### config.mk
export PLATFORM = ihp-sg13g2
export DESIGN_NAME = if_prefetch_queue
export DESIGN_NICKNAME = d
export VERILOG_FILES = /design/src/rtl/pipe_pkg.sv /design/src/rtl/sync_fifo.sv /design/src/rtl/if_prefetch_queue.sv
export SDC_FILE = /design/constraint.sdc
export NUM_CORES = 1
export LEC_CHECK = 0
export BUFFER_PORTS_ARGS = -buffer_cell sg13g2_buf_4
export CORE_MARGIN = 20
export CORE_UTILIZATION = 25
export CTS_CLUSTER_DIAMETER = 40
export DETAILED_ROUTE_END_ITERATION = 6
export SYNTH_ARGS = -nofsm -noshare
export SYNTH_HDL_FRONTEND = slang
export SYNTH_SLANG_ARGS = --single-unit
### constraint.sdc
create_clock -name clk -period 1.5 [get_ports clk]
set_clock_uncertainty 0.05 [all_clocks]
set_input_delay 0.15 -clock clk [delete_from_list [all_inputs] [get_ports clk]]
set_output_delay 0.15 -clock clk [all_outputs]
set_load 0.1 [all_outputs]
### src/rtl/pipe_pkg.sv
// Shared fetch-pipeline definitions: default widths, PC step,
// NOP encoding and the prefetch FSM state encoding.
package pipe_pkg;
   localparam int ADDR_W_DEF  = 32;
   localparam int DATA_W_DEF  = 32;
   localparam int PC_STEP_DEF = 4;
   localparam logic [31:0] NOP = 32'h0;

   typedef enum logic [1:0] {
      BOOT  = 2'd0,
      RUN   = 2'd1,
      FLUSH = 2'd2
   } fetch_state_e;

   function automatic int cnt_w(input int depth);
      return $clog2(depth + 1);
   endfunction
endpackage

### src/rtl/sync_fifo.sv
// Generic synchronous FIFO with push/pop/clear and occupancy count.
// Clear keeps the head slot so the read data holds its last value.
module sync_fifo
   import pipe_pkg::*;
#(
   parameter int W     = 64,
   parameter int DEPTH = 4,
   localparam int CW   = cnt_w(DEPTH),
   localparam int AW   = (DEPTH > 1) ? $clog2(DEPTH) : 1
) (
   input  logic          clk,
   input  logic          rst_n,
   input  logic          push_i,
   input  logic [W-1:0]  data_i,
   input  logic          pop_i,
   input  logic          clear_i,
   output logic [W-1:0]  data_o,
   output logic [CW-1:0] count_o,
   output logic          full_o,
   output logic          empty_o
);
   logic [W-1:0]  mem_q [DEPTH];
   logic [AW-1:0] wr_q, rd_q;
   logic [CW-1:0] count_q;

   always_ff @(posedge clk) begin
      if (!rst_n) begin
         for (int i = 0; i < DEPTH; i++) mem_q[i] <= '0;
         wr_q    <= '0;
         rd_q    <= '0;
         count_q <= '0;
      end else if (clear_i) begin
         wr_q    <= rd_q;
         count_q <= '0;
      end else begin
         if (push_i) begin
            mem_q[wr_q] <= data_i;
            wr_q        <= wr_q + AW'(1);
         end
         if (pop_i) rd_q <= rd_q + AW'(1);
         count_q <= count_q + CW'(push_i) - CW'(pop_i);
      end
   end

   assign data_o  = mem_q[rd_q];
   assign count_o = count_q;
   assign full_o  = (count_q == CW'(DEPTH));
   assign empty_o = (count_q == '0);
endmodule

### src/rtl/if_prefetch_queue.sv
// Instruction prefetch queue: credit-limited fetch, in-order responses,
// redirect flush with discard of responses still in flight.
module if_prefetch_queue
   import pipe_pkg::*;
#(
   parameter int ADDR_W                = ADDR_W_DEF,
   parameter int DATA_W                = DATA_W_DEF,
   parameter int DEPTH                 = 4,
   parameter logic [ADDR_W-1:0] RESET_PC = '0,
   parameter int PC_STEP               = PC_STEP_DEF
) (
   input  logic              clk,
   input  logic              rst_n,
   input  logic              redirect,
   input  logic [ADDR_W-1:0] redirect_pc,
   output logic              imem_req,
   output logic [ADDR_W-1:0] imem_addr,
   input  logic              imem_rvalid,
   input  logic [DATA_W-1:0] imem_rdata,
   output logic              id_valid,
   input  logic              id_ready,
   output logic [DATA_W-1:0] id_ir,
   output logic [ADDR_W-1:0] id_npc
);
   localparam int CW = cnt_w(DEPTH);
   localparam logic [CW:0] DEPTH_C = (CW+1)'(DEPTH);
   localparam logic [ADDR_W-1:0] STEP = ADDR_W'(PC_STEP);

   fetch_state_e      state_q, state_d;
   logic [ADDR_W-1:0] pc_q, pc_d, rpc_q, rpc_d;
   logic [CW-1:0]     infl_q, infl_d, disc_q, disc_d;

   logic [CW-1:0]     count;
   logic [CW:0]       occ;
   logic              push, pop, full, empty;
   logic [DATA_W+ADDR_W-1:0] head;

   always_comb begin
      occ      = {1'b0, count} + {1'b0, infl_q};
      imem_req = (state_q != BOOT) && !redirect && (occ < DEPTH_C);
      push     = 1'b0;
      pop      = id_valid && id_ready && !redirect;
      pc_d     = pc_q;
      rpc_d    = rpc_q;
      infl_d   = infl_q;
      disc_d   = disc_q;
      if (redirect) begin
         // Everything still outstanding belongs to the old path.
         disc_d = infl_q - CW'(imem_rvalid);
         infl_d = infl_q - CW'(imem_rvalid);
         pc_d   = redirect_pc;
         rpc_d  = redirect_pc;
      end else begin
         infl_d = infl_q + CW'(imem_req) - CW'(imem_rvalid);
         if (imem_req) pc_d = pc_q + STEP;
         if (imem_rvalid) begin
            if (disc_q != '0) begin
               disc_d = disc_q - CW'(1);
            end else begin
               push  = 1'b1;
               rpc_d = rpc_q + STEP;
            end
         end
      end
      state_d = state_q;
      if (state_q == BOOT)
         state_d = RUN;
      else if (redirect)
         state_d = (disc_d != '0) ? FLUSH : RUN;
      else if (state_q == FLUSH && disc_d == '0)
         state_d = RUN;
   end

   always_ff @(posedge clk) begin
      if (!rst_n) begin
         state_q <= BOOT;
         pc_q    <= RESET_PC;
         rpc_q   <= RESET_PC;
         infl_q  <= '0;
         disc_q  <= '0;
      end else begin
         state_q <= state_d;
         pc_q    <= pc_d;
         rpc_q   <= rpc_d;
         infl_q  <= infl_d;
         disc_q  <= disc_d;
      end
   end

   sync_fifo #(
      .W     (DATA_W + ADDR_W),
      .DEPTH (DEPTH)
   ) u_fifo (
      .clk     (clk),
      .rst_n   (rst_n),
      .push_i  (push),
      .data_i  ({imem_rdata, rpc_q + STEP}),
      .pop_i   (pop),
      .clear_i (redirect),
      .data_o  (head),
      .count_o (count),
      .full_o  (full),
      .empty_o (empty)
   );

   assign imem_addr = pc_q;
   assign id_valid  = !empty;
   assign id_ir     = head[ADDR_W +: DATA_W];
   assign id_npc    = head[ADDR_W-1:0];

   always_ff @(posedge clk) begin
      if (rst_n) begin
         assert (occ <= DEPTH_C);
         assert (!(push && full));
      end
   end
endmodule
Word-level counts from Yosys, hierarchy flattened
Memories as Yosys holds them, arrays and structs flattened. A register that Yosys moved wholly into a read port is not among the register bits.
Index checks and enable logic that the tools add are counted.
Cells by class
  add/subtract/negate cells: 11
  order comparisons: 1
  equality and inequality tests: 2
  muxes and demuxes: 28
  bitwise logic cells: 2
  reduce and logical (&&, ||, !) cells: 23
Operators with widths (number)
  32-bit 2-to-1 mux: 5
  32-bit by 3-bit adder with 32-bit output (second input constant): 2
  64-bit 2-to-1 mux: 1
  64-bit OR reduction: 1
  2-bit 2-to-1 mux: 8
  3-bit 2-to-1 mux: 4
  1-bit 2-to-1 mux: 10
  2-bit nonzero test: 5
  3-bit nonzero test: 3
  3-bit by 1-bit subtractor with 3-bit output: 3
  3-bit by 1-bit adder with 3-bit output: 2
  3-bit logical NOT: 2
  1-bit logical AND: 5
  2-bit by 1-bit adder with 2-bit output (second input constant): 2
  3-bit by 3-bit adder with 4-bit output: 1
  4-bit by 3-bit < comparator with 1-bit output (second input constant): 1
  2-bit AND reduction: 2
  2-bit OR reduction: 2
  3-bit by 1-bit subtractor with 3-bit output (second input constant): 1
  2-bit equality test (second input constant): 1
  1-bit logical NOT: 2
  2-bit logical NOT: 1
  2-bit inequality test (second input constant): 1
  1-bit inverter: 2
Word-level totals
  bits in registers: 79
  bits in writable memories: 256
  input port bits: 69
  output and inout port bits: 98
  word-level logic and storage cells: 77
  memories: 1
Memory list
  u_fifo.mem_q: words 4, width 64, read ports 1, clocked after memory_dff 1, write ports 4, line sync_fifo.sv:22  | logic [W-1:0] mem_q [DEPTH];

Logic depth before layout (Yosys ltp)
Gate-level depths: netlist of the first run.
  depth in word-level cells: 10
  mapped depth: 11
  mapped depth without buffers: 6

Hierarchy
A second synthesis of the first run with hierarchy kept.
Unflattened totals
  cells, all modules: 1614
  area, all modules: 32337.5 µm²
By module, submodules not included
  sync_fifo: instances 1, cells each 1037, area each 23944.6 µm², sequential area each 12982.0 µm²
  if_prefetch_queue: instances 1, cells each 577, area each 8392.9 µm², sequential area each 3429.2 µm²

Least setup slack after synthesis of the first run
No wires, ideal clock.
  path type: register to register
  from: reg pc_q[4] (netlist: imem_addr[4])
  to: reg pc_q[29] (netlist: imem_addr[29])
  library setup time: 139 ps
  data arrival time: 1551 ps
  data required time: 1311 ps
  setup slack: -240 ps
  stages on the path, launching flop included: 10
  path buffers: 4
  period minus slack after synthesis: 1740 ps
  cells stage by stage: dfrbpq_1 -> buf_8 -> nand4_1 -> buf_4 -> nor4_2 -> buf_8 -> and4_1 -> buf_2 -> a221oi_1 -> a221oi_1
Between the ends
  word-level cells in the longest chain between the ends: 3
Ends and longest elaborated chain
  start, declared: line if_prefetch_queue.sv:30  | logic [ADDR_W-1:0] pc_q, pc_d, rpc_q, rpc_d;
  start signal, assigned: line if_prefetch_queue.sv:83  | pc_q <= pc_d;
  32-bit by 3-bit adder with 32-bit output: line if_prefetch_queue.sv:55  | if (imem_req) pc_d = pc_q + STEP;
  32-bit 2-to-1 mux: line if_prefetch_queue.sv:55
  32-bit 2-to-1 mux: line if_prefetch_queue.sv:47  | if (redirect) begin
Every way passes these cells. The select of a mux whose other input is x is not followed.
A chain may end at the register's enable or synchronous reset.

==> impl_metrics.json, run 1 <==
{
  "netlist_area_um2": 32110,
  "fin_crit_sh": 0.9551,
  "timing.critical_path.slowest_stage_cell": "dfrbpq_1",
  "synth.most_common_cell": "dfrbpq_1",
  "chipWidth_um": 398.4,
  "floorplan.initialDensity": 0.2524,
  "num_rows": 94,
  "cts_made_buffers": 89,
  "setup.worst_path.end_class": "flip-flop",
  "utilization": 0.3458,
  "worst_setup_hold_path_clk_slew_ns": 0.02,
  "placeableCoreArea_um2": 127200,
  "tightestPinTransition_ns": 0.3296,
  "postPlaceCellArea_um2": 37180,
  "syn_avg_cell_area_um2": 18.38,
  "worst-path-buf-inv": 3,
  "synth-compound-area-share": 0.1187,
  "powerDensity_nw_per_um2": 681.5,
  "cts_sinks": 335,
  "crit_arrival_ns": 1.58,
  "synth_flop_cell": "dfrbpq_1",
  "synth_comb_area_leader": "simple AND/OR/NAND/NOR gates",
  "drt_first_iter_violations": 643,
  "yosys.cell_types.count": 38,
  "timing_worst_setup_path_type": "reg2reg",
  "ys_ff_latch": 335,
  "post_synth_xor_area_fraction": 0.02622,
  "synth_top_cell_area_share": 0.5112,
  "clock-root-buffer": "buf_16",
  "clockBufferDepth": 3,
  "r2r_cells": 8,
  "drive_gt1_frac": 0.1870,
  "global_route.overflow_total": 0,
  "clk-insertion-delay-late_ns": 0.32,
  "hp_class": "in2reg",
  "diodes": 0,
  "maxClockFrequency_mhz": 698.0,
  "critical_path_required_ns": 1.64,
  "final_area_um2": 44000,
  "timing_max_transition_violations_final": 0,
  "count_of_unresolved_drc_violations_after_routing": 0,
  "yosysWarnings": 1,
  "finalHoldViolations": 0,
  "wl_per_cell_um": 28.65,
  "port_buffers": 166,
  "tapCellCount": 0,
  "worst_ir_drop_vdd_uv": 16070,
  "gp_congestion": 0.5154,
  "hold_path_startpoint": "redirect_pc[5]",
  "critical_path.top_delay_family": "simple AND/OR/NAND/NOR gates",
  "drv.max_cap_violation_count": 0,
  "final.setup.tns_ns": 0,
  "fanout_violations": 1,
  "failing_checks": "max-fanout violations",
  "synth_top_cells_by_area": "dfrbpq_1 51%, mux4_1 7.6%, o21ai_1 7.1%",
  "io_pins": 167,
  "crit_chain": "nand4_1, buf_2, or3_1, buf_8, buf_4, nor3_2, xnor2_1, o21ai_1",
  "worst_setup_path_start_kind": "flip-flop",
  "layout-area-overhead-vs-synth_pct": 37.05,
  "post_synth_most_frequent_cells": "335 x dfrbpq_1, 253 x o21ai_1, 223 x nand3_1",
  "power_leakage_nw": 5542,
  "yosys.area_share.simple": 0.1661,
  "worst_case_register_to_register_setup_slack_ns": 0.07,
  "final_net_count": 2557,
  "ant_nets": 0,
  "gr-usage-all-layers": 0.05879,
  "htree_num_levels": 4,
  "post-dp-hpwl_mm": 56.14,
  "hold_depth": 4,
  "setup_repair_after_global_routing_missed_its_margin": "yes",
  "mean_number_of_vias_per_cell": 5.720,
  "outcome": "finished with violations",
  "fp.dieArea_um2": 158700,
  "critical_path.max_stage_delay_ns": 0.20,
  "wire_length_of_the_first_global_routing_pass_mm": 110.0,
  "critical_path.max_fanout": 8,
  "die_h_um": 398.4,
  "yosysSeqAreaShare": 0.5112,
  "firstDrtPassIters": 4,
  "whs_endpoint": "rpc_q[5]",
  "post_synthesis_mux_area_share": 0.08500,
  "totalWireLength_mm": 72.94,
  "num_vias": 14564,
  "tritoncts_clock_tree": "done",
  "synth_cells": 1747,
  "finalSetupViolations": 0,
  "grt_pass1_vias": 15391,
  "worst_r2r_startpoint": "rpc_q[9]",
  "max-slew-margin-rel": 0.8685,
  "synth_top_cell_by_area": "dfrbpq_1",
  "grt_max_degree": 17,
  "timing.rr.end": "u_fifo.mem_q[2][18]",
  "antenna_found_initial": 0,
  "post-route-min-period_ns": 1.433
}
==> per-layer routing <==
| metal | GRT usage | vias to the layer above | wire, um |
|---|---|---|---|
| Metal3 | 0.1047 | 191 | 35420 |
| Metal2 | 0.1327 | 6634 | 36550 |
| Metal1 | - | 7736 | - |
| Metal4 | 0.0001319 | 3 | 946 |
| Metal5 | 0 | - | 20 |
==> placed cells by master (no fill, tap or decap), types with 2 or more instances in the layout <==
master,synthesis,final
nor4_1,21,20
tiehi,1,335
xnor2_1,35,35
nand2_1,81,81
or4_1,9,9
nand2_2,4,4
a221oi_1,10,10
nand2b_1,7,6
nor4_2,11,12
a21o_1,7,7
o21ai_1,253,253
mux2_1,16,16
nor3_2,7,7
nor2b_1,17,17
and2_1,23,23
xor2_1,23,23
dfrbpq_1,335,315
buf_4,60,180
buf_2,72,57
inv_1,93,99
dlygate4sd3_1,0,55
nor3_1,30,30
and3_1,11,10
inv_2,1,15
a22oi_1,55,55
nor2_1,54,54
nand4_1,25,25
buf_8,18,54
or3_1,6,6
and4_1,18,17
a21oi_1,74,74
nor2_2,2,2
inv_4,0,12
dfrbpq_2,0,20
buf_1,70,200
buf_16,0,107
nand3_1,223,223
or2_1,6,5
mux4_1,64,64
nand3b_1,3,3
==> power breakdown <==
group          internal, W  switching [W]  total, W
combinational     0.000942        0.00161   0.00255
sequential          0.0125       0.000178    0.0127
clock               0.0107        0.00399    0.0147
==> per-stage QoR <==
stage | std cells | setup WS, ns | power (W) | hold WS [ns]
2_1_floorplan | 2081 | -0.02511 | 0.01447 | 0.2099
3_3_place_gp | 2317 | 0.07564 | 0.01512 | 0.2225
3_5_place_dp | 2319 | -0.2271 | 0.01514 | 0.2256
4_1_cts | 2532 | 0.001256 | 0.03002 | 0.003982
5_1_grt | 2546 | -0.04121 | 0.03072 | 0.01149
6_report | 2546 | 0.06737 | 0.02999 | 0.03028
==> worst register-to-register path: stages, from the launching register on <==
cell and delay, ns:
dfrbpq_1 0.20, nand4_1 0.12, buf_2 0.13, or3_1 0.19, buf_8 0.12, buf_4 0.09, nor3_2 0.13, xnor2_1 0.18
o21ai_1 0.09
==> logic make-up (layout without fill, tap and decap cells) <==
| logic type | Yosys count | count (layout) |
|---|---|---|
| and+or+nand+nor | 559 | 559 |
| AOI/OAI and AO/OA | 400 | 400 |
| DFF | 335 | 335 |
| buffers and inverters | 314 | 779 |
| muxes | 80 | 80 |
| xor gates and xnor gates | 58 | 58 |
| other | 1 | 335 |
==> how the worst max path moves through the flow <==
stage	startpoint	end	slack [ns]	cells past startpoint
after floorplan	imem_addr[9]	imem_addr[29]	-0.03	9
after global placement	rpc_q[2]	u_fifo.mem_q[2][28]	0.08	8
after detailed placement	imem_rvalid	u_fifo.mem_q[2][6]	-0.23	11
after CTS	flip-flop	id_npc[11]	0.001	4
after global routing	disc_q[0]	u_fifo.mem_q[3][34]	-0.04	8
final	rpc_q[9]	u_fifo.mem_q[2][18]	0.07	8
==> registers in the layout (all words and copies together) (netlist names), named ones only <==
register / flops
state_q: 2
u_fifo.wr_q: 2
u_fifo.count_o: 3
u_fifo.mem_q: 256
imem_addr: 31
rpc_q: 31
infl_q: 3
disc_q: 3
u_fifo.rd_q: 2
==> cell type report <==
class,instances,area (um^2)
clock buffer,117,5002
clock inverter,32,264.9
fill,7975,83230
inverter,94,513.5
multi-input combinational,1097,12740
sequential,335,16450
tie,335,2431
timing repair buffer,536,6604
==> timing repair <==
| item | 4_1_cts | 5_1_grt |
|---|---|---|
| endpoints found under the setup margin | 53 | 145 |
| endpoints found under the hold margin | 156 | 0 |
| setup buffers | 9 | 18 |
| hold buffers | 55 | 0 |
| resized for setup | 22 | 51 |
| pin swaps | 2 | 16 |
Note: power is estimated with default switching activity, not from simulation.
==> run 2, diff against run 1 <==
--- a/config.mk
+++ b/config.mk
@@ -5,11 +5,13 @@
 export SDC_FILE = /design/constraint.sdc
 export NUM_CORES = 1
 export LEC_CHECK = 0
+export ABC_AREA = 1
 export BUFFER_PORTS_ARGS = -buffer_cell sg13g2_buf_4
 export CORE_MARGIN = 20
-export CORE_UTILIZATION = 25
+export CORE_UTILIZATION = 23
 export CTS_CLUSTER_DIAMETER = 40
 export DETAILED_ROUTE_END_ITERATION = 6
+export PLACE_DENSITY_LB_ADDON = 0.1
 export SYNTH_ARGS = -nofsm -noshare
 export SYNTH_HDL_FRONTEND = slang
 export SYNTH_SLANG_ARGS = --single-unit
==> run 2 against run 1 <==
Against the previous run:
- the flow finishes with violations (max-fanout violations, negative setup slack)
- sequential power about the same
- clock power increased by 22%
- synthesized area decreased by 9.1%
- die area decreased by 1.1%
- final area increased by 13%
- critical path depth increased by 15
- synthesized cell count increased by 7.2%
- maximum frequency decreased by 37%
- total power increased by 9.3%
- critical endpoint is now rpc_q[31]
- largest cell class unchanged
- highest routed layer unchanged
==> impl_metrics.json, run 2 <==
{
  "clockBufferDepth": 3,
  "worst_r2r_startpoint": "rpc_q[3]",
  "ant_nets": 0,
  "hp_class": "in2reg",
  "finalSetupViolations": 181,
  "final-instance-count-excl-fill": 2942,
  "place_inst": 2603,
  "floorplan.initialDensity": 0.2333,
  "synth_flop_cell": "dfrbpq_1",
  "wl_per_cell_um": 27.05,
  "synth_cells": 1872,
  "max-slew-margin-rel": 0.8955,
  "final_net_count": 2927,
  "yosysSeqAreaShare": 0.5626,
  "synth_top_cells_by_area": "dfrbpq_1 56%, nand2_1 12%, o21ai_1 8.2%",
  "utilization": 0.3975,
  "post_synth_most_frequent_cells": "464 x nand2_1, 335 x dfrbpq_1, 264 x o21ai_1",
  "drv.max_cap_violation_count": 0,
  "drive_gt1_frac": 0.3124,
  "fin_crit_sh": 1.513,
  "grt_max_degree": 17,
  "count_of_unresolved_drc_violations_after_routing": 0,
  "chipWidth_um": 396.2,
  "timing.hold.ws_ns": 0.05494,
  "io_pins": 167,
  "failing_checks": "max-fanout violations, negative setup slack",
  "num_rows": 93,
  "finalHoldViolations": 0,
  "worst_setup_path_start_kind": "flip-flop",
  "diodes": 0,
  "die_h_um": 396.2,
  "post-dp-hpwl_mm": 60.11,
  "placeableCoreArea_um2": 125000,
  "pre_cts_ws_ns": -0.8665,
  "setup_repair_after_global_routing_missed_its_margin": "yes",
  "cts_sinks": 335,
  "whs_endpoint": "imem_addr[23]",
  "hold_path_startpoint": "redirect_pc[23]",
  "largest_register_ffs": 256,
  "port_buffers": 166,
  "antenna_found_initial": 0,
  "worst_case_register_to_register_setup_slack_ns": -0.77,
  "crit_arrival_ns": 2.44,
  "yosysWarnings": 1,
  "power_leakage_nw": 5167,
  "htree_num_levels": 4,
  "tapCellCount": 0,
  "timing.rr.end": "rpc_q[31]",
  "maxClockFrequency_mhz": 440.5,
  "netlist_area_um2": 29170,
  "totalWireLength_mm": 79.59,
  "cts_made_buffers": 122,
  "yosys.cell_types.count": 31,
  "synth.most_common_cell": "nand2_1",
  "timing_max_transition_violations_final": 0,
  "outcome": "finished with violations",
  "mean_number_of_vias_per_cell": 5.215,
  "max_flop_register": "u_fifo.mem_q",
  "fin_ws_ns": -0.7700,
  "most_common_library_cell_in_the_layout_ignoring_fill_and_taps": "nand2_1",
  "setup.worst_path.end_class": "flip-flop",
  "synth_top_cell_by_area": "dfrbpq_1",
  "tritoncts_clock_tree": "done",
  "wire_length_of_the_first_global_routing_pass_mm": 118.9,
  "post-route-min-period_ns": 2.270,
  "synth_top_cell_area_share": 0.5626,
  "layout-area-overhead-vs-synth_pct": 70.36,
  "critical_path.max_fanout": 7,
  "num-fill-cells": 7766,
  "clk-insertion-delay-late_ns": 0.34,
  "num_vias": 15344,
  "worst_ir_drop_vdd_uv": 14030,
  "fp.dieArea_um2": 156900,
  "global_route.overflow_total": 0,
  "total_power_w": 0.03278,
  "worst_setup_hold_path_clk_slew_ns": 0.02,
  "powerDensity_nw_per_um2": 659.6,
  "r2r_cells": 23,
  "hold_depth": 5,
  "gp_congestion": 0.5169,
  "gr-usage-all-layers": 0.06500,
  "critical_path_required_ns": 1.67,
  "syn_avg_cell_area_um2": 15.58,
  "mostFrequentLayoutCells": "365 x nand2_1, 335 x tiehi, 324 x dfrbpq_1",
  "timing_worst_setup_path_type": "reg2reg",
  "firstDrtPassIters": 4,
  "ys_ff_latch": 335,
  "tightestPinTransition_ns": 0.2621,
  "grt_pass1_vias": 16652,
  "drt_first_iter_violations": 490,
  "clock-root-buffer": "buf_16",
  "fanout_violations": 1
}
-- run 2: how the worst max path moves through the flow --
stage,cells past startpoint,start,slack [ns],end
2_1_floorplan,17,imem_addr[3],-1.05,imem_addr[28]
3_3_place_gp,21,rpc_q[3],-0.84,u_fifo.mem_q[2][27]
3_5_place_dp,21,rpc_q[3],-0.87,u_fifo.mem_q[2][27]
4_1_cts,23,rpc_q[3],-0.81,u_fifo.mem_q[0][31]
5_1_grt,23,rpc_q[3],-1.01,rpc_q[31]
6_report,23,rpc_q[3],-0.77,rpc_q[31]
-- run 2: metal layers --
| layer | track usage | up-vias | wire, um |
|---|---|---|---|
| Metal1 | - | 8347 | - |
| Metal2 | 0.1455 | 6897 | 40990 |
| Metal3 | 0.1168 | 96 | 38070 |
| Metal4 | 0 | 4 | 486 |
| Metal5 | 0 | - | 43 |
-- run 2: report_power, final --
group	switching [W]	internal (W)
Sequential	0.000101	0.0124
Clock	0.00468	0.0133
Combinational	0.00129	0.000981
-- run 2: area by class of cell --
class	instances	area, um^2	share of cell area
flip-flops and latches	335	16430	0.3306
multi-input cells	1259	12080	0.2430
repair buffers	673	11320	0.2278
clock buffers	144	6205	0.1249
tie cells	335	2431	0.04892
inverters	132	794.7	0.01599
clock inverters	64	437.3	0.008798
-- run 2: through the flow --
stage	instance area, um^2	setup TNS, ns
2_1_floorplan	31720	-55.94
3_3_place_gp	37020	-89.38
3_5_place_dp	37030	-91.20
4_1_cts	45370	-73.91
5_1_grt	49700	-89.09
6_report	49700	-53.14
-- run 2: kinds of logic (layout without fill, tap and decap cells) --
group / Yosys count / in the layout / synth area share
and+or+nand+nor: 651 / 651 / 0.1757
xor gates and xnor gates: 10 / 10 / 0.004976
AOI/OAI and AO/OA: 598 / 598 / 0.1940
DFF: 335 / 335 / 0.5626
other: 1 / 335 / 0.0002488
buffers and inverters: 277 / 1013 / 0.06251
-- run 2: worst max-delay path, stage by stage, from the launching register on --
cell,delay (ns)
dfrbpq_2,0.18
nand2_2,0.06
nor2b_2,0.06
nand2_2,0.06
nor2_2,0.07
nand2_2,0.06
nor2_2,0.07
nand2_2,0.06
nor3_2,0.10
nand2_2,0.07
nor2_2,0.08
nand2_2,0.07
nor3_2,0.09
nand4_1,0.17
nor3_2,0.12
nand4_1,0.11
buf_2,0.11
nor3_2,0.11
buf_8,0.12
nand3_1,0.07
nand2_1,0.06
nand2_2,0.12
nand2_2,0.05
nand2_1,0.04
-- run 2: timing repair --
item                                    4_1_cts  5_1_grt
endpoints found under the setup margin      356      361
pin swaps                                    18      112
setup buffers                                40       68
gates resized for setup                      88      539
hold buffers                                 58        1
hold endpoints to repair                    167        1
==> run 3, diff against run 2 <==
--- a/config.mk
+++ b/config.mk
@@ -8,7 +8,7 @@
 export ABC_AREA = 1
 export BUFFER_PORTS_ARGS = -buffer_cell sg13g2_buf_4
 export CORE_MARGIN = 20
-export CORE_UTILIZATION = 23
+export CORE_UTILIZATION = 59
 export CTS_CLUSTER_DIAMETER = 40
 export DETAILED_ROUTE_END_ITERATION = 6
 export PLACE_DENSITY_LB_ADDON = 0.1
==> run 3 against run 2 <==
Against the previous run:
- the run now fails in global routing
- synthesized area did not move
- synthesized cell count did not move
==> impl_metrics.json, run 3 <==
{
  "outcome": "aborted with a tool error",
  "last_step_reached": "global routing",
  "error_line": "[ERROR DPL-0038] Utilization greater than 100%, impossible to legalize",
  "worst-ep-kind": "register input",
  "cts_made_buffers": 82,
  "synth_top_cell_by_area": "dfrbpq_1",
  "synth_cells": 1872,
  "pre_cts_ws_ns": -0.8199,
  "syn_avg_cell_area_um2": 15.58,
  "yosys.cell_types.count": 31,
  "synth_top_cells_by_area": "dfrbpq_1 56%, nand2_1 12%, o21ai_1 8.2%",
  "port_buffers": 166,
  "synth.most_common_cell": "nand2_1",
  "ys_ff_latch": 335,
  "grt_max_degree": 17,
  "chipWidth_um": 262.4,
  "die_h_um": 262.4,
  "synth_top_cell_area_share": 0.5626,
  "post-dp-hpwl_mm": 50.88,
  "gp_congestion": 0.5388,
  "yosysWarnings": 1,
  "clockBufferDepth": 3,
  "yosysSeqAreaShare": 0.5626,
  "timing.grt.repair.worst_endpoint": "u_fifo.mem_q[2][27]$_SDFFCE_PN0P_/D",
  "floorplan.initialDensity": 0.6001,
  "io_pins": 167,
  "num_rows": 58,
  "cts_sinks": 335,
  "clock-root-buffer": "buf_8",
  "post_synth_most_frequent_cells": "464 x nand2_1, 335 x dfrbpq_1, 264 x o21ai_1",
  "synth_flop_cell": "dfrbpq_1",
  "htree_num_levels": 4,
  "netlist_area_um2": 29170
}
run 3: cell counts after synthesis:
No cell type changed its count.
run 3: cell families after synthesis:
| kind of cell | count (synthesis) | share of synthesized area |
|---|---|---|
| buffers and inverters | 277 | 0.06251 |
| other | 1 | 0.0002488 |
| DFF | 335 | 0.5626 |
| xor gates and xnor gates | 10 | 0.004976 |
| and+or+nand+nor | 651 | 0.1757 |
| AOI/OAI and AO/OA | 598 | 0.1940 |
run 3: stage by stage:
step / instances / utilization / area, um^2
floorplan: 2206 / - / 31720
global placement: 2575 / 0.7485 / 36390
detailed placement: 2575 / 0.7485 / 36390
CTS: 2898 / 0.9587 / 46610
run 3: what timing repair did:
item | CTS
endpoints found under the setup margin | 291
hold buffers | 65
gates cloned | 0
setup buffers | 132
gates resized for setup | 422
endpoints found under the hold margin | 185
pin swaps | 93
==> run 4, diff against run 3 <==
--- a/config.mk
+++ b/config.mk
@@ -8,10 +8,9 @@
 export ABC_AREA = 1
 export BUFFER_PORTS_ARGS = -buffer_cell sg13g2_buf_4
 export CORE_MARGIN = 20
-export CORE_UTILIZATION = 59
-export CTS_CLUSTER_DIAMETER = 40
+export CORE_UTILIZATION = 40
 export DETAILED_ROUTE_END_ITERATION = 6
-export PLACE_DENSITY_LB_ADDON = 0.1
+export PLACE_DENSITY_LB_ADDON = 0.15
 export SYNTH_ARGS = -nofsm -noshare
 export SYNTH_HDL_FRONTEND = slang
 export SYNTH_SLANG_ARGS = --single-unit
==> run 4 against run 3 <==
Against the previous run:
- the flow now finishes, with violations (negative setup slack)
==> impl_metrics.json, run 4 (synthesis gave the netlist of run 2 again) <==
{
  "intPower_w": 0.01837,
  "metal4_track_demand_over_resource": 0.0002640,
  "cts_sinks": 335,
  "power.share.combinational": 0.098,
  "port_buffers": 166,
  "diodes": 0,
  "num_rows": 70,
  "fin_crit_sh": 1.610,
  "most_common_library_cell_in_the_layout_ignoring_fill_and_taps": "tiehi",
  "timing.rr.end": "u_fifo.mem_q[0][26]",
  "timing_worst_setup_path_type": "reg2reg",
  "global_route.overflow_total": 0,
  "grt_pass1_vias": 15583,
  "hp_class": "in2reg",
  "setup_repair_after_global_routing_missed_its_margin": "yes",
  "drive_gt1_frac": 0.2836,
  "gr-usage-all-layers": 0.08957,
  "worst_setup_hold_path_clk_slew_ns": 0.03,
  "antenna_found_initial": 0,
  "mostFrequentLayoutCells": "335 x tiehi, 325 x dfrbpq_1, 287 x nand2_1",
  "clk-insertion-delay-late_ns": 0.33,
  "startpoint": "rpc_q[3]",
  "io_pins": 167,
  "drv.max_cap_violation_count": 0,
  "max-slew-margin-rel": 0.8879,
  "final.setup.tns_ns": -61.67,
  "totalWireLength_mm": 69.82,
  "worst_ir_drop_vdd_uv": 9401,
  "tightestPinTransition_ns": 0.2810,
  "setup.worst_path.end_class": "flip-flop",
  "place_inst": 2588,
  "clock_power_share": 0.346,
  "outcome": "finished with violations",
  "crit_arrival_ns": 2.57,
  "finalHoldViolations": 0,
  "wire_length_of_the_first_global_routing_pass_mm": 104.3,
  "wl_per_cell_um": 25.29,
  "floorplan.initialDensity": 0.4087,
  "worst_r2r_startpoint": "rpc_q[3]",
  "fin_ws_ns": -0.9147,
  "num_vias": 15096,
  "netSwitchingPower_w": 0.004030,
  "mean_number_of_vias_per_cell": 5.468,
  "final-instance-count-excl-fill": 2761,
  "total_power_w": 0.02240,
  "drt_first_iter_violations": 625,
  "post-route-min-period_ns": 2.415,
  "finalSetupViolations": 156,
  "timing_max_transition_violations_final": 0,
  "powerDensity_nw_per_um2": 494.3,
  "die_h_um": 310.1,
  "pwr-share-seq": 0.557,
  "largest_register_ffs": 256,
  "power_leakage_nw": 2034,
  "worst_case_register_to_register_setup_slack_ns": -0.91,
  "fanout_violations": 0,
  "tapCellCount": 0,
  "cts_made_buffers": 51,
  "firstDrtPassIters": 5,
  "tritoncts_clock_tree": "done",
  "htree_num_levels": 3,
  "pre_cts_ws_ns": -0.8422,
  "chipWidth_um": 310.1,
  "fp.dieArea_um2": 96140,
  "maxClockFrequency_mhz": 414.1,
  "metal2_usage": 0.2097,
  "grt_max_degree": 9,
  "clock-root-buffer": "buf_8",
  "max_flop_register": "u_fifo.mem_q",
  "gr-usage-metal3": 0.1536,
  "clockBufferDepth": 3,
  "final_net_count": 2825,
  "globalRoute.busiestLayer": "Metal2",
  "critical_path_required_ns": 1.65,
  "gp_congestion": 0.5355,
  "fraction_of_power_spent_switching_nets": 0.1799,
  "placeableCoreArea_um2": 71380,
  "worst_setup_path_start_kind": "flip-flop",
  "post-dp-hpwl_mm": 51.88,
  "layout-area-overhead-vs-synth_pct": 55.35,
  "critical_path.max_fanout": 4,
  "ant_nets": 0,
  "failing_checks": "negative setup slack",
  "count_of_unresolved_drc_violations_after_routing": 0,
  "r2r_cells": 24,
  "endpoint": "u_fifo.mem_q[0][26]"
}
[run 4: metrics by stage]
stage	utilization	instance area [um^2]	hold WS (ns)
4_1_cts	0.5655	40360	0.0002195
5_1_grt	0.6349	45320	-0.001471
6_report	0.6349	45320	0.03179
3_3_place_gp	0.5129	36610	0.2262
3_5_place_dp	0.5129	36610	0.2295
2_1_floorplan	-	31720	0.2178
[run 4: layout make-up]
cell class | count | area (um^2)
tie cells | 335 | 2431
repair buffers | 642 | 11310
flip-flops and latches | 335 | 16430
inverters | 132 | 812.9
clock inverters | 1 | 5.443
fillers | 3515 | 26060
clock buffers | 57 | 2390
multi-input cells | 1259 | 11940
[run 4: worst min path at each step]
stage	start	endpoint	slack, ns	cells after the start
2_1_floorplan	u_fifo.mem_q[2][29]	u_fifo.mem_q[2][29]	0.22	2
3_3_place_gp	u_fifo.mem_q[1][22]	u_fifo.mem_q[1][22]	0.23	2
3_5_place_dp	u_fifo.mem_q[0][48]	u_fifo.mem_q[0][48]	0.23	2
4_1_cts	imem_rdata[10]	u_fifo.mem_q[2][42]	0.0002	3
5_1_grt	imem_rdata[24]	u_fifo.mem_q[1][56]	-0.001	3
6_report	imem_rdata[1]	u_fifo.mem_q[2][33]	0.03	3
[run 4: metal layers]
| metal | routed length [um] | vias up |
|---|---|---|
| Metal5 | 0 | - |
| Metal1 | - | 8015 |
| Metal3 | 31620 | 213 |
| Metal4 | 992 | 0 |
| Metal2 | 37210 | 6868 |
[run 4: repair_timing]
item,CTS,global route
gates cloned,0,0
setup buffers,38,62
hold buffers,46,3
endpoints found under the hold margin,100,4
endpoints found under the setup margin,350,367
resized for setup,63,610
pin swaps,32,122
[run 4: critical path, stage by stage (launching register included)]
cell      delay [ns]
dfrbpq_2        0.19
nand2_2         0.06
nor2b_2         0.08
nand2_2         0.08
nor2_2          0.08
nand2_2         0.06
nor2_2          0.07
nand2_2         0.07
nor3_2          0.10
nand2_2         0.08
nor2_2          0.07
nand2_2         0.07
nor3_2          0.10
nand4_1         0.18
nor3_2          0.13
nand4_1         0.14
buf_2           0.12
buf_4           0.08
buf_8           0.07
nor2_2          0.05
inv_2           0.04
nand2_2         0.03
nand3_1         0.10
buf_4           0.12
o21ai_1         0.09
[run 4: power by group through the flow]
| stage | Clock [W] | Combinational (W) | Sequential (W) |
|---|---|---|---|
| 3_5_place_dp | 0 | 0.00167 | 0.0126 |
| 2_1_floorplan | 0 | 0.000821 | 0.0127 |
| 4_1_cts | 0.00784 | 0.00178 | 0.0125 |
| 6_report | 0.00774 | 0.00219 | 0.0125 |
| 5_1_grt | 0.00814 | 0.00234 | 0.0125 |
| 3_3_place_gp | 0 | 0.00166 | 0.0126 |
